This design was run with modified .lib files in place of the original ASAP7 PDK's. Gate delays, capacitances and power were changed (see the excerpt below), so these are not the results of the original ASAP7. The PDK's .lef, .gds and wire RC files are unchanged.

--- src/rtl/fetch_pkg.sv ---
// Shared types for the fetch/decode boundary.
package fetch_pkg;

  // Control word handed from fetch to decode; fetch fills only pc and inst.
  typedef struct packed {
    logic [31:0] pc;
    logic [31:0] inst;
    logic [4:0]  rd;
    logic [4:0]  rs1;
    logic [4:0]  rs2;
    logic [31:0] imm;
    logic [3:0]  alu_op;
    logic        reg_we;
    logic        mem_re;
    logic        mem_we;
    logic        branch;
    logic        jump;
  } rvga_cword;

endpackage

--- src/rtl/fetch.sv ---
// Instruction fetch stage: single-outstanding imem requests, small {pc, inst}
// buffer, registered output to decode, redirect flush with wrong-path kill.
// Optional performance counters are built when IF_PERF_EN is defined.
module fetch
  import fetch_pkg::*;
#(
  parameter logic [31:0] RESET_PC  = 32'h0000_0000,
  parameter int unsigned BUF_DEPTH = 2,
  parameter logic [31:0] NOP_INST  = 32'h0000_0013
) (
  input  logic        clk,
  input  logic        rst_n,
  input  logic        stall,
  input  logic        redirect_valid,
  input  logic [31:0] redirect_pc,
  output logic        imem_req,
  output logic [31:0] imem_addr,
  input  logic        imem_ack,
  input  logic [31:0] imem_rdata,
  output rvga_cword   if_de_cword,
  output logic        if_de_valid,
  output logic [31:0] perf_fetched,
  output logic [31:0] perf_bubbles
);

  localparam int unsigned PTR_W = (BUF_DEPTH > 1) ? $clog2(BUF_DEPTH) : 1;
  localparam int unsigned CNT_W = PTR_W + 1;
  localparam logic [CNT_W-1:0] DEPTH_C = CNT_W'(BUF_DEPTH);

  localparam logic [1:0] S_IDLE = 2'd0;
  localparam logic [1:0] S_WAIT = 2'd1;
  localparam logic [1:0] S_KILL = 2'd2;

  logic [1:0]       r_state;
  logic [1:0]       w_state_nxt;
  logic [31:0]      r_fetch_pc;
  logic [31:0]      w_fetch_pc_nxt;
  logic             r_req;
  logic             w_req_nxt;
  logic [31:0]      r_addr;
  logic [31:0]      w_addr_nxt;
  logic             w_push;
  logic             w_pop;
  logic             w_have_head;
  logic [31:0]      w_redirect_aligned;

  logic [31:0]      r_buf_pc   [BUF_DEPTH];
  logic [31:0]      r_buf_inst [BUF_DEPTH];
  logic [PTR_W-1:0] r_rd_ptr;
  logic [PTR_W-1:0] r_wr_ptr;
  logic [CNT_W-1:0] r_count;

  logic [31:0]      r_out_pc;
  logic [31:0]      r_out_inst;
  logic             r_out_valid;

  assign w_redirect_aligned = redirect_pc & 32'hFFFF_FFFC;
  assign w_have_head        = (r_count != '0);
  assign w_pop              = !stall && !redirect_valid && w_have_head;

  // Fetch FSM state and request registers.
  always_ff @(posedge clk or negedge rst_n) begin
    if (!rst_n) begin
      r_state    <= S_IDLE;
      r_fetch_pc <= RESET_PC;
      r_req      <= 1'b0;
      r_addr     <= RESET_PC;
    end else begin
      r_state    <= w_state_nxt;
      r_fetch_pc <= w_fetch_pc_nxt;
      r_req      <= w_req_nxt;
      r_addr     <= w_addr_nxt;
    end
  end

  // Next-state, next-request and push decision; redirect overrides everything.
  always_comb begin
    w_state_nxt    = r_state;
    w_fetch_pc_nxt = r_fetch_pc;
    w_req_nxt      = r_req;
    w_addr_nxt     = r_addr;
    w_push         = 1'b0;

    case (r_state)
      S_IDLE: begin
        if (r_count < DEPTH_C) begin
          w_req_nxt   = 1'b1;
          w_addr_nxt  = r_fetch_pc;
          w_state_nxt = S_WAIT;
        end
      end
      S_WAIT: begin
        if (imem_ack) begin
          w_push         = 1'b1;
          w_fetch_pc_nxt = r_fetch_pc + 32'd4;
          w_req_nxt      = 1'b0;
          w_state_nxt    = S_IDLE;
        end
      end
      S_KILL: begin
        if (imem_ack) begin
          w_req_nxt   = 1'b0;
          w_state_nxt = S_IDLE;
        end
      end
      default: begin
        w_req_nxt   = 1'b0;
        w_state_nxt = S_IDLE;
      end
    endcase

    if (redirect_valid) begin
      w_push         = 1'b0;
      w_fetch_pc_nxt = w_redirect_aligned;
      // An ack in the redirect cycle retires the old request; otherwise it is killed.
      if ((r_state == S_WAIT || r_state == S_KILL) && !imem_ack) begin
        w_req_nxt   = 1'b1;
        w_state_nxt = S_KILL;
      end else begin
        w_req_nxt   = 1'b0;
        w_state_nxt = S_IDLE;
      end
    end
  end

  // Buffer pointers and occupancy; redirect flushes.
  always_ff @(posedge clk or negedge rst_n) begin
    if (!rst_n) begin
      r_rd_ptr <= '0;
      r_wr_ptr <= '0;
      r_count  <= '0;
    end else if (redirect_valid) begin
      r_rd_ptr <= '0;
      r_wr_ptr <= '0;
      r_count  <= '0;
    end else begin
      if (w_pop)  r_rd_ptr <= r_rd_ptr + PTR_W'(1);
      if (w_push) r_wr_ptr <= r_wr_ptr + PTR_W'(1);
      r_count <= r_count + CNT_W'(w_push) - CNT_W'(w_pop);
    end
  end

  // Buffer storage; a push into a full buffer reuses the slot being popped.
  always_ff @(posedge clk) begin
    if (w_push) begin
      r_buf_pc[r_wr_ptr]   <= r_fetch_pc;
      r_buf_inst[r_wr_ptr] <= imem_rdata;
    end
  end

  // Output register: pop head or load a bubble; redirect forces a bubble.
  always_ff @(posedge clk or negedge rst_n) begin
    if (!rst_n) begin
      r_out_pc    <= '0;
      r_out_inst  <= NOP_INST;
      r_out_valid <= 1'b0;
    end else if (redirect_valid || (!stall && !w_have_head)) begin
      r_out_pc    <= '0;
      r_out_inst  <= NOP_INST;
      r_out_valid <= 1'b0;
    end else if (!stall) begin
      r_out_pc    <= r_buf_pc[r_rd_ptr];
      r_out_inst  <= r_buf_inst[r_rd_ptr];
      r_out_valid <= 1'b1;
    end
  end

  assign imem_req    = r_req;
  assign imem_addr   = r_addr;
  assign if_de_valid = r_out_valid;

  // Decode owns every field except pc and inst.
  always_comb begin
    if_de_cword      = '0;
    if_de_cword.pc   = r_out_pc;
    if_de_cword.inst = r_out_inst;
  end

`ifdef IF_PERF_EN
  logic [31:0] r_perf_fetched;
  logic [31:0] r_perf_bubbles;

  // Delivered-instruction and bubble counters, wrapping.
  always_ff @(posedge clk or negedge rst_n) begin
    if (!rst_n) begin
      r_perf_fetched <= '0;
      r_perf_bubbles <= '0;
    end else if (redirect_valid) begin
      r_perf_bubbles <= r_perf_bubbles + 32'd1;
    end else if (!stall) begin
      if (w_have_head) r_perf_fetched <= r_perf_fetched + 32'd1;
      else             r_perf_bubbles <= r_perf_bubbles + 32'd1;
    end
  end

  assign perf_fetched = r_perf_fetched;
  assign perf_bubbles = r_perf_bubbles;
`else
  assign perf_fetched = '0;
  assign perf_bubbles = '0;
`endif

endmodule

--- config.mk ---
export PLATFORM = asap7
export DESIGN_NAME = fetch
export DESIGN_NICKNAME = d
export VERILOG_FILES = /design/src/rtl/fetch_pkg.sv /design/src/rtl/fetch.sv
export SDC_FILE = /design/constraint.sdc
export NUM_CORES = 1
export LEC_CHECK = 0
export ABC_AREA = 1
export BUFFER_PORTS_ARGS = -buffer_cell BUFx4_ASAP7_75t_R
export CAP_MARGIN = 20
export CORE_MARGIN = 1
export CORE_UTILIZATION = 30
export CORNER = WC
export DETAILED_ROUTE_END_ITERATION = 10
export GPL_TIMING_DRIVEN = 1
export HOLD_SLACK_MARGIN = 15.0
export SETUP_SLACK_MARGIN = 20.0
export SYNTH_ARGS = -nofsm -noshare
export SYNTH_HDL_FRONTEND = slang
export SYNTH_SLANG_ARGS = --single-unit
export WC_NLDM_LIB_FILES = /design/modified/asap7sc7p5t_AO_RVT_SS_nldm_211120.lib /design/modified/asap7sc7p5t_INVBUF_RVT_SS_nldm_220122.lib /design/modified/asap7sc7p5t_OA_RVT_SS_nldm_211120.lib /design/modified/asap7sc7p5t_SIMPLE_RVT_SS_nldm_211120.lib /design/modified/asap7sc7p5t_SEQ_RVT_SS_nldm_220123.lib
--- constraint.sdc ---
# times in ps, capacitances in fF
create_clock -name clk -period 390 [get_ports clk]
set_input_delay 0 -clock clk [delete_from_list [all_inputs] [get_ports clk]]
set_output_delay 0 -clock clk [all_outputs]
set_load 0.5 [all_outputs]
--- asap7_excerpts/config.mk ---
# Some lines of asap7/config.mk
# The design's config.mk overrides what is set with ?=.
export DONT_USE_CELLS          = *x1p*_ASAP7* *xp*_ASAP7*
export DONT_USE_CELLS          += SDF* ICG*
export MIN_ROUTING_LAYER       ?= M2
export MIN_CLK_ROUTING_LAYER   ?= M4
export MAX_ROUTING_LAYER       ?= M7
--- asap7_excerpts/tech.lef ---
# Some lines of asap7/lef/asap7_tech_1x_201209.lef
LAYER M2
  TYPE ROUTING ;
  DIRECTION HORIZONTAL ;
  WIDTH 0.018 ;
  PITCH 0.045 0.036 ;
END M2
LAYER M3
  TYPE ROUTING ;
  DIRECTION VERTICAL ;
  PITCH 0.036 ;
  WIDTH 0.018 ;
END M3
LAYER M4
  TYPE ROUTING ;
  DIRECTION HORIZONTAL ;
  PITCH 0.048 ;
  WIDTH 0.024 ;
END M4
LAYER M5
  TYPE ROUTING ;
  DIRECTION VERTICAL ;
  PITCH 0.048 ;
  WIDTH 0.024 ;
END M5
LAYER M6
  TYPE ROUTING ;
  DIRECTION HORIZONTAL ;
  PITCH 0.064 ;
  WIDTH 0.032 ;
END M6
LAYER M7
  TYPE ROUTING ;
  DIRECTION VERTICAL ;
  PITCH 0.064 ;
  WIDTH 0.032 ;
  TYPE ROUTING ;
  DIRECTION VERTICAL ;
END M7
# Some lines of asap7/lef/asap7sc7p5t_28_R_1x_220121a.lef
SITE asap7sc7p5t
  CLASS CORE ;
  SIZE 0.054 BY 0.270 ;
END asap7sc7p5t
--- asap7_excerpts/setRC.tcl ---
# Some lines of asap7/setRC.tcl
# Resistance in kohm and capacitance in fF, per um of wire. Final timing uses extracted values instead.
set_layer_rc -layer M2 -resistance 4.62311E-02 -capacitance 1.84542E-01
set_layer_rc -layer M3 -resistance 3.63251E-02 -capacitance 1.53955E-01
set_layer_rc -layer M4 -resistance 2.03083E-02 -capacitance 1.89434E-01
set_layer_rc -layer M5 -resistance 1.93005E-02 -capacitance 1.71593E-01
set_layer_rc -layer M6 -resistance 1.18619E-02 -capacitance 1.76146E-01
set_layer_rc -layer M7 -resistance 1.25311E-02 -capacitance 1.47030E-01
set_wire_rc -signal -resistance 3.23151E-02 -capacitance 1.73323E-01
set_wire_rc -clock -resistance 5.13971E-02 -capacitance 1.44549E-01
--- asap7_excerpts/modified/cells.lib ---
/* modified .lib (not the original values) */
/* An excerpt, not the whole library; the values are the modified ones that the flow read. Cells:
   for some kinds of gate, the type with the most instances after synthesis. Some cells of the worst
   setup path after synthesis are included. Some of that path's arcs have their delay table, with
   only the index points near the path's slews and loads. Further tables are examples, with their
   first few index points only. Units and nominal conditions, the same in each file, are given once.
   Everything else is left out. */
/* /design/modified/asap7sc7p5t_AO_RVT_SS_nldm_211120.lib (modified) */
library (asap7sc7p5t_AO_RVT_SS_nldm_211120) {
  delay_model : table_lookup;
  capacitive_load_unit (1,ff);
  leakage_power_unit : "1pW";
  time_unit : "1ps";
  voltage_unit : "1V";
  nom_voltage : 0.63;
  lu_table_template (delay_template_7x7_x1) {
    variable_1 : input_net_transition;
    variable_2 : total_output_net_capacitance;
  }
  cell (AO21x1_ASAP7_75t_R) {
    area : 0.08748;
    leakage_power () {
      value : 877.564;
    }
    pin (Y) {
      direction : output;
      function : "(A1 * A2) + (B)";
    }
    pin (A1) {
      direction : input;
      capacitance : 0.535086;
    }
    pin (A2) {
      direction : input;
      capacitance : 0.549382;
    }
    pin (B) {
      direction : input;
      capacitance : 0.550307;
    }
  }
  cell (AO21x2_ASAP7_75t_R) {
    area : 0.10206;
    pin (Y) {
      direction : output;
      function : "(A1 * A2) + (B)";
      timing () {
        related_pin : "A2";
        timing_sense : positive_unate;
        timing_type : combinational;
        cell_rise (delay_template_7x7_x1) {
          index_1 ("20, 40");
          index_2 ("1.44, 2.88");
          values ( \
            "29.3429, 34.2658", \
            "34.7713, 39.6725" \
          );
        }
      }
    }
    pin (A1) {
      direction : input;
      capacitance : 0.535551;
    }
    pin (A2) {
      direction : input;
      capacitance : 0.550873;
    }
    pin (B) {
      direction : input;
      capacitance : 0.5515;
    }
  }
}
/* /design/modified/asap7sc7p5t_INVBUF_RVT_SS_nldm_220122.lib (modified) */
library (asap7sc7p5t_INVBUF_RVT_SS_nldm_211120) {
  lu_table_template (delay_template_7x7_x1) {
    variable_1 : input_net_transition;
    variable_2 : total_output_net_capacitance;
  }
  power_lut_template (power_template_7x7_x1) {
    variable_1 : input_transition_time;
    variable_2 : total_output_net_capacitance;
  }
  cell (BUFx2_ASAP7_75t_R) {
    area : 0.0729;
    leakage_power () {
      value : 1716.17;
    }
    pin (Y) {
      direction : output;
      function : "A";
      internal_power () {
        related_pin : "A";
        rise_power (power_template_7x7_x1) {
          index_1 ("5, 10");
          index_2 ("1.44, 2.88, 5.76");
          values ( \
            "0.132826, 0.138876, 0.14361", \
            "0.13099, 0.136837, 0.141622" \
          );
        }
      }
    }
    pin (A) {
      direction : input;
      capacitance : 0.390005;
    }
  }
  cell (BUFx4f_ASAP7_75t_R) {
    area : 0.11664;
    pin (Y) {
      direction : output;
      function : "A";
      timing () {
        related_pin : "A";
        timing_sense : positive_unate;
        timing_type : combinational;
        cell_rise (delay_template_7x7_x1) {
          index_1 ("10, 20");
          index_2 ("2.88, 5.76");
          values ( \
            "22.2299, 26.9046", \
            "25.5956, 30.2612" \
          );
        }
      }
    }
    pin (A) {
      direction : input;
      capacitance : 0.730431;
    }
  }
  cell (INVx1_ASAP7_75t_R) {
    area : 0.04374;
    leakage_power () {
      value : 381.865;
    }
    pin (Y) {
      direction : output;
      function : "!A";
    }
    pin (A) {
      direction : input;
      capacitance : 0.497739;
    }
  }
  cell (INVx5_ASAP7_75t_R) {
    area : 0.10206;
    pin (Y) {
      direction : output;
      function : "!A";
      timing () {
        related_pin : "A";
        timing_sense : negative_unate;
        timing_type : combinational;
        cell_rise (delay_template_7x7_x1) {
          index_1 ("20, 40");
          index_2 ("2.88, 5.76, 11.52, 23.04");
          values ( \
            "15.3429, 20.2074, 28.7459, 45.8159", \
            "20.2931, 27.1118, 37.3659, 54.3069" \
          );
        }
      }
    }
    pin (A) {
      direction : input;
      capacitance : 2.3201;
    }
  }
}
/* /design/modified/asap7sc7p5t_OA_RVT_SS_nldm_211120.lib (modified) */
library (asap7sc7p5t_OA_RVT_SS_nldm_211120) {
  lu_table_template (delay_template_7x7_x1) {
    variable_1 : input_net_transition;
    variable_2 : total_output_net_capacitance;
  }
  cell (OA21x2_ASAP7_75t_R) {
    area : 0.10206;
    leakage_power () {
      value : 1247.84;
    }
    pin (Y) {
      direction : output;
      function : "(A1 * B) + (A2 * B)";
      timing () {
        related_pin : "A1";
        timing_sense : positive_unate;
        timing_type : combinational;
        cell_rise (delay_template_7x7_x1) {
          index_1 ("5, 10");
          index_2 ("1.44, 2.88, 5.76");
          values ( \
            "32.3111, 38.5195, 49.3555", \
            "33.9494, 40.1663, 51.0058" \
          );
        }
      }
    }
    pin (A1) {
      direction : input;
      capacitance : 0.543785;
    }
    pin (A2) {
      direction : input;
      capacitance : 0.575499;
    }
    pin (B) {
      direction : input;
      capacitance : 0.563504;
    }
  }
}
/* /design/modified/asap7sc7p5t_SIMPLE_RVT_SS_nldm_211120.lib (modified) */
library (asap7sc7p5t_SIMPLE_RVT_SS_nldm_211120) {
  lu_table_template (delay_template_7x7_x1) {
    variable_1 : input_net_transition;
    variable_2 : total_output_net_capacitance;
  }
  power_lut_template (power_template_7x7_x1) {
    variable_1 : input_transition_time;
    variable_2 : total_output_net_capacitance;
  }
  cell (AND2x4_ASAP7_75t_R) {
    area : 0.1458;
    pin (Y) {
      direction : output;
      function : "(A * B)";
      timing () {
        related_pin : "B";
        timing_sense : positive_unate;
        timing_type : combinational;
        cell_rise (delay_template_7x7_x1) {
          index_1 ("10, 20, 40, 80");
          index_2 ("2.88, 5.76, 11.52");
          values ( \
            "24.9665, 29.9137, 38.6789", \
            "27.9028, 32.834, 41.6074", \
            "33.3243, 38.2459, 47.0105", \
            "41.0678, 46.134, 55.0548" \
          );
        }
      }
    }
    pin (A) {
      direction : input;
      capacitance : 0.733666;
    }
    pin (B) {
      direction : input;
      capacitance : 0.704452;
    }
  }
  cell (AND3x1_ASAP7_75t_R) {
    area : 0.08748;
    leakage_power () {
      value : 1462.57;
    }
    pin (Y) {
      direction : output;
      function : "(A * B * C)";
    }
    pin (A) {
      direction : input;
      capacitance : 0.422474;
    }
    pin (B) {
      direction : input;
      capacitance : 0.393572;
    }
    pin (C) {
      direction : input;
      capacitance : 0.392964;
    }
  }
  cell (NAND2x1_ASAP7_75t_R) {
    area : 0.08748;
    leakage_power () {
      value : 805.721;
    }
    pin (Y) {
      direction : output;
      function : "(!A) + (!B)";
      internal_power () {
        related_pin : "B";
        rise_power (power_template_7x7_x1) {
          index_1 ("5, 10");
          index_2 ("0.72, 1.44, 2.88");
          values ( \
            "0.212123, 0.218757, 0.223584", \
            "0.203411, 0.211718, 0.217472" \
          );
        }
      }
    }
    pin (A) {
      direction : input;
      capacitance : 0.702923;
    }
    pin (B) {
      direction : input;
      capacitance : 0.702577;
    }
  }
  cell (NAND2x2_ASAP7_75t_R) {
    area : 0.1458;
    pin (Y) {
      direction : output;
      function : "(!A) + (!B)";
      timing () {
        related_pin : "B";
        timing_sense : negative_unate;
        timing_type : combinational;
        cell_fall (delay_template_7x7_x1) {
          index_1 ("10, 20");
          index_2 ("2.88, 5.76");
          values ( \
            "12.7963, 18.5563", \
            "15.7488, 21.5113" \
          );
        }
      }
    }
    pin (A) {
      direction : input;
      capacitance : 1.36133;
    }
    pin (B) {
      direction : input;
      capacitance : 1.45232;
    }
  }
  cell (NOR2x1_ASAP7_75t_R) {
    area : 0.08748;
    leakage_power () {
      value : 852.094;
    }
    pin (Y) {
      direction : output;
      function : "(!A * !B)";
      timing () {
        related_pin : "A";
        timing_sense : negative_unate;
        timing_type : combinational;
        cell_rise (delay_template_7x7_x1) {
          index_1 ("5, 10");
          index_2 ("0.72, 1.44");
          values ( \
            "15.6181, 20.8262", \
            "17.446, 22.6928" \
          );
        }
      }
    }
    pin (A) {
      direction : input;
      capacitance : 0.940205;
    }
    pin (B) {
      direction : input;
      capacitance : 0.955654;
    }
  }
  cell (OR2x2_ASAP7_75t_R) {
    area : 0.08748;
    leakage_power () {
      value : 1031.17;
    }
    pin (Y) {
      direction : output;
      function : "(A) + (B)";
      timing () {
        related_pin : "A";
        timing_sense : positive_unate;
        timing_type : combinational;
        cell_rise (delay_template_7x7_x1) {
          index_1 ("5, 10, 20");
          index_2 ("1.44, 2.88, 5.76");
          values ( \
            "32.0707, 38.5942, 50.4011", \
            "34.3858, 40.9031, 52.7472", \
            "38.7724, 45.2729, 57.0885" \
          );
        }
      }
    }
    pin (A) {
      direction : input;
      capacitance : 0.482495;
    }
    pin (B) {
      direction : input;
      capacitance : 0.496557;
    }
  }
  cell (TIEHIx1_ASAP7_75t_R) {
    area : 0.04374;
    leakage_power () {
      value : 1.12852;
    }
    pin (H) {
      direction : output;
      function : "1";
    }
  }
  cell (XOR2x2_ASAP7_75t_R) {
    area : 0.16038;
    leakage_power () {
      value : 1909.09;
    }
    pin (Y) {
      direction : output;
      function : "(A * !B) + (!A * B)";
      timing () {
        related_pin : "A";
        timing_sense : positive_unate;
        timing_type : combinational;
        when : "!B";
        cell_rise (delay_template_7x7_x1) {
          index_1 ("5, 10");
          index_2 ("1.44, 2.88");
          values ( \
            "40.4958, 47.9808", \
            "42.2814, 49.7504" \
          );
        }
      }
    }
    pin (A) {
      direction : input;
      capacitance : 0.923508;
    }
    pin (B) {
      direction : input;
      capacitance : 0.98226;
    }
  }
}
/* /design/modified/asap7sc7p5t_SEQ_RVT_SS_nldm_220123.lib (modified) */
library (asap7sc7p5t_SEQ_RVT_SS_nldm_220123) {
  lu_table_template (delay_template_7x7) {
    variable_1 : input_net_transition;
    variable_2 : total_output_net_capacitance;
  }
  power_lut_template (passive_power_template_7x1) {
    variable_1 : input_transition_time;
  }
  cell (DFFASRHQNx1_ASAP7_75t_R) {
    area : 0.37908;
    leakage_power () {
      value : 2402.63;
    }
    pin (QN) {
      direction : output;
      function : "IQN";
      timing () {
        related_pin : "CLK";
        timing_sense : non_unate;
        timing_type : rising_edge;
        cell_fall (delay_template_7x7) {
          index_1 ("5, 10");
          index_2 ("1.44, 2.88");
          values ( \
            "92.3894, 107.011", \
            "94.2981, 108.922" \
          );
        }
      }
    }
    pin (CLK) {
      direction : input;
      capacitance : 0.325487;
      internal_power () {
        when : "(!D * !RESETN * !SETN * !QN)";
        rise_power (passive_power_template_7x1) {
          index_1 ("5, 10");
          values ( \
            "0.377837, 0.375039" \
          );
        }
      }
    }
    pin (D) {
      direction : input;
      capacitance : 0.395858;
    }
    pin (RESETN) {
      direction : input;
      capacitance : 0.528019;
    }
    pin (SETN) {
      direction : input;
      capacitance : 0.769807;
    }
    ff (IQN,IQNN) {
      clear : "!SETN";
      clocked_on : "CLK";
      next_state : "!D";
      preset : "!RESETN";
    }
  }
}
Results with the modified .lib:
### Cells and area after synthesis, for the excerpt's cell types

Cells by type:

| cell | count | total area (um^2) |
|---|---|---|
| BUFx2 | 235 | 17.132 |
| NAND2x1 | 221 | 19.333 |
| INVx1 | 139 | 6.080 |
| DFFASRHQNx1 | 130 | 49.280 |
| NOR2x1 | 102 | 8.923 |
| AO21x1 | 69 | 6.036 |
| OA21x2 | 68 | 6.940 |
| AND3x1 | 55 | 4.811 |
| AO21x2 | 49 | 5.001 |
| NAND2x2 | 6 | 0.875 |
| XOR2x2 | 4 | 0.642 |
| BUFx4f | 4 | 0.467 |
| AND2x4 | 3 | 0.437 |
| OR2x2 | 2 | 0.175 |
| INVx5 | 1 | 0.102 |
| TIEHIx1 | 1 | 0.044 |
| types not in the excerpt (20) | 302 | 57.460 |
| all cells | 1,391 | 183.737 |

### Slew, load and delay along the worst setup path after synthesis

Ideal clock, no wire load.

| start of the path | value |
|---|---|
| kind | register -> register |
| launch clock arrival | 0.0 ps |

Arc by arc:

| cell | timing arc | edges | input slew (ps) | fanout | output load (fF) | arc delay (ps) | arrival at the output (ps) |
|---|---|---|---|---|---|---|---|
| DFFASRHQNx1 | CLK -> QN | rise -> fall | 0.0 | 3 | 2.17 | 97.9 | 97.9 |
| INVx3 | A -> Y | fall -> rise | 54.2 | 4 | 2.74 | 27.3 | 125.2 |
| AND2x4 | B -> Y | rise -> rise | 32.2 | 2 | 1.12 | 28.2 | 153.4 |
| AND3x1 | A -> Y | rise -> rise | 11.5 | 1 | 0.86 | 30.9 | 184.3 |
| BUFx6f | A -> Y | rise -> rise | 19.5 | 8 | 5.77 | 26.4 | 210.8 |
| NAND2x2 | B -> Y | rise -> fall | 17.7 | 6 | 5.43 | 20.2 | 230.9 |
| INVx5 | A -> Y | fall -> rise | 35.3 | 7 | 6.44 | 26.6 | 257.6 |
| BUFx12f | A -> Y | rise -> rise | 31.6 | 10 | 8.56 | 28.6 | 286.2 |
| BUFx4f | A -> Y | rise -> rise | 15.9 | 10 | 5.51 | 28.5 | 314.7 |
| AO21x2 | A2 -> Y | rise -> rise | 22.7 | 1 | 0.39 | 26.5 | 341.2 |

| at the end point | value |
|---|---|
| arrival | 341.2 ps |
| data required time | 361.3 ps |
| slack | 20.1 ps |

Results with the modified .lib:
==> metrics.md <==
| Metric | Value |
|---|---|
| Post-Route WL | 4434 um |
| Crit-path max FO | 48 |
| Crit path time final | 370.3 ps |
| Synth Area per Inst | 0.1321 um^2 |
| Final ANT Viol Nets | 0 |
| Final Power | 0.003036 W |
| Kind of critical path | reg -> reg |
| Core area | 606.3 um^2 |
| Layout cell share with drive strength beyond 1 | 36.53% |
| Most instantiated cells after synthesis | 235 x BUFx2, 221 x NAND2x1, 139 x INVx1 |
| Num CTS Buffers | 19 |
| DR WL/cell | 2.118 um |
| Warnings from Yosys | 1 |
| Final WS setup | 19.73 ps |
| M2 GRT Util | 16.52% |
| DRC viols | 0 |
| Fill count | 2921 |
| Outcome | completed |
| Cells on Worst Hold Path | 6 |
| RSZ-0062 raised after global routing | yes |
| H-tree level count | 1 |
| Worst Setup Start Kind | flip-flop |
| Die Ht | 26.75 um |
| M4 Use GR | 2.052% |
| Worst setup EP type | flip-flop |
| Yosys top cell by area | DFFASRHQNx1 |
| Register area share after synthesis | 46.50% |
| Root Buffer Master | BUFx8 |
| Slowest cell on crit path | DFFASRHQNx1 |
| Yosys reg bits | 254 |
| PortBufs | 160 |
| Cell with the most instances after synthesis | BUFx2 |
| Total clock sinks | 254 |
| Leakage | 2019 nW |
| DIE AREA | 715.4 um^2 |
| Slew HR | 56.01% |
| Mapped Area | 183.7 um^2 |
| Top cell type's share of synthesized area | 26.82% |
| CP arrival | 449 ps |
| Ports | 287 |
| Worst r2r path cells | 7 |
| Largest net degree at the start of global routing | 60 |
| Area after DPL | 203.6 um^2 |
| GRT overflow | 0 |
| GRT Max-Usage Layer | M2 |
| Clk buf depth | 3 |
| Maximum vdd ir drop | 3945 uV |
| DR iter-0 viols | 278 |
| Tcrit/Tclk final | 94.94% |
| Vias in the first global route | 12630 |
| Design area | 235.1 um^2 |
| Crit-path cells | INVx3, AND2x4, AND3x4, NAND2x2, BUFx12f, NAND2x1, OA21x2 |
| HPWL Detailed | 2989 um |
| Synth-to-Final Area Change | 27.98% |
| P per Cell Area | 12910 mW/mm^2 |
| Worst skew pair latency | 107 ps |
| Number of buffers and inverters on the critical path | 2 |
| Nets | 1967 |
| Cell Rows | 91 |
| Distinct cell type count after synthesis | 36 |
| Hold WS | 18.60 ps |
| Synth area leaders | DFFASRHQNx1 27%, DFFHQNx1 20%, NAND2x1 11% |
| Finished Layout Cells | 2093 |
| DR vias | 13310 |
| Mapped Cells | 1391 |
| First-pass GRT wire length | 6650 um |
| Final setup viols | 0 |
| Clock slew at reported path FFs | 17 ps |
| Worst path required time | 468 ps |
| Slew Viols, Final | 0 |
| Main synth FF type | DFFASRHQNx1 |
| Worst-Margin Slew | 140.8 ps |
| CP Depth | 7 |
| Max Clock Skew | 10.33 ps |
| Vias/cell | 6.358 |
| Max frequency | 2701 MHz |
| DR pass1 iterations | 5 |
| CP top delay family | simple AND/OR/NAND/NOR gates |
| Final Hold Viols | 0 |
| Antenna cells | 0 |
| # placed instances | 1775 |
| Worst path max stage delay | 106 ps |
| Max_cap viols | 0 |
| Hold/Removal Path Class | in -> reg |
| DP Worst Slack | -17.44 ps |
| Global-route usage over all layers | 7.255% |
| CTS tree | done |
| M3 Resource Use GR | 14.94% |
| Initial Util | 30.30% |
| Die width | 26.75 um |
| Routability congestion estimate | 0.5590 |
| Post-synth ARST share | 51.18% |
[final timing paths]
check	startpoint	end	slack (ps)
min	redirect_pc[28]	r_fetch_pc[28]	19
min in group asynchronous	rst_n	imem_addr[6]	21
max reg2reg	r_state[0]	r_buf_inst[1][22]	20
max	r_state[0]	r_buf_inst[1][22]	20
min reg2reg	r_buf_pc[0][24]	r_buf_pc[0][24]	77
max in group asynchronous	rst_n	r_out_inst[0]	274
[metal layers]
| metal | up-vias | share of wire (%) | wire length [um] |
|---|---|---|---|
| M7 | - | 0 | 0 |
| M6 | 0 | 0 | 0 |
| M5 | 0 | 4.5 | 198 |
| M4 | 174 | 8.9 | 393 |
| M3 | 753 | 48 | 2130 |
| M2 | 7321 | 39 | 1712 |
| M1 | 5059 | - | - |
[flip-flops by register name (all words and copies together), names as in the netlist, 2 cells and up]
signal	flops
r_buf_inst	64
r_buf_pc	60
imem_addr	30
r_fetch_pc	30
r_state	2
r_out_pc	30
r_count	2
r_out_inst	32
[worst register-to-register path, stage by stage, from the launching register on]
cell,delay [ps]
DFFASRHQNx1,106
INVx3,23
AND2x4,28
AND3x4,39
NAND2x2,21
BUFx12f,34
NAND2x1,58
OA21x2,37
[layout make-up]
class	count	area [um^2]	share of cell area, %
Clock inverter	9	1.035	0.4402
Tie cell	254	11.11	4.725
Clock buffer	25	7.028	2.989
Inverter	146	6.721	2.858
Timing Repair Buffer	492	46.32	19.70
Timing Repair inverter	1	0.08748	0.03720
Tap cell	182	5.307	2.257
Sequential cell	254	85.44	36.33
Multi-Input combinational cell	730	72.10	30.66
[placed cells by master (no fill, tap or decap), types with 3 or more instances in the layout]
cell and instances:
AO21x2 49, TIELOx1 124, OAI21x1 10, AND2x2 17, BUFx4 160, DFFASRHQNx1 130
INVx4 4, BUFx2 263, TIEHIx1 130, INVx2 7, AND2x4 3, NAND2x2 8
AO22x1 14, AND3x1 52, DFFHQNx1 124, BUFx16f 16, OA21x2 68, AOI22x1 9
BUFx8 6, BUFx6f 62, AO32x1 60, AO21x1 69, NAND3x1 13, BUFx12f 5
XOR2x2 4, NOR2x1 101, NAND2x1 219, AOI21x1 19, INVx1 134, INVx3 6
[cell families (layout without fill, tap and decap cells)]
logic type	count (synthesis)	in the layout	share of synthesized area [%]
and+or+nand+nor	422	422	20.89
buffers and inverters	405	673	14.49
AOI/OAI and AO/OA	303	303	17.62
DFF	254	254	46.50
xor gates and xnor gates	5	5	0.4444
other	2	254	0.04761
[power by group]
part	internal, W	switching, W
Sequential	0.00157	0.000116
Clock	0.000305	0.000195
Combinational	0.000549	0.000299
[stage by stage]
| stage | setup TNS (ps) | util [%] |
|---|---|---|
| final | 0 | 38.78 |
| after global routing | 0 | 38.78 |
| after CTS | 0 | 38.44 |
| after detailed placement | -377.1 | 33.58 |
| after global placement | -110.5 | 33.58 |
| after floorplan | 0 | - |
[repair_timing]
| item | 4_1_cts | 5_1_grt |
|---|---|---|
| hold buffers | 262 | 0 |
| setup endpoints to repair | 135 | 136 |
| endpoints found under the hold margin | 245 | 0 |
| setup buffers | 10 | 9 |
| pin swaps | 3 | 10 |
| cloned | 0 | 3 |
Power figures use the tool's default switching activity.
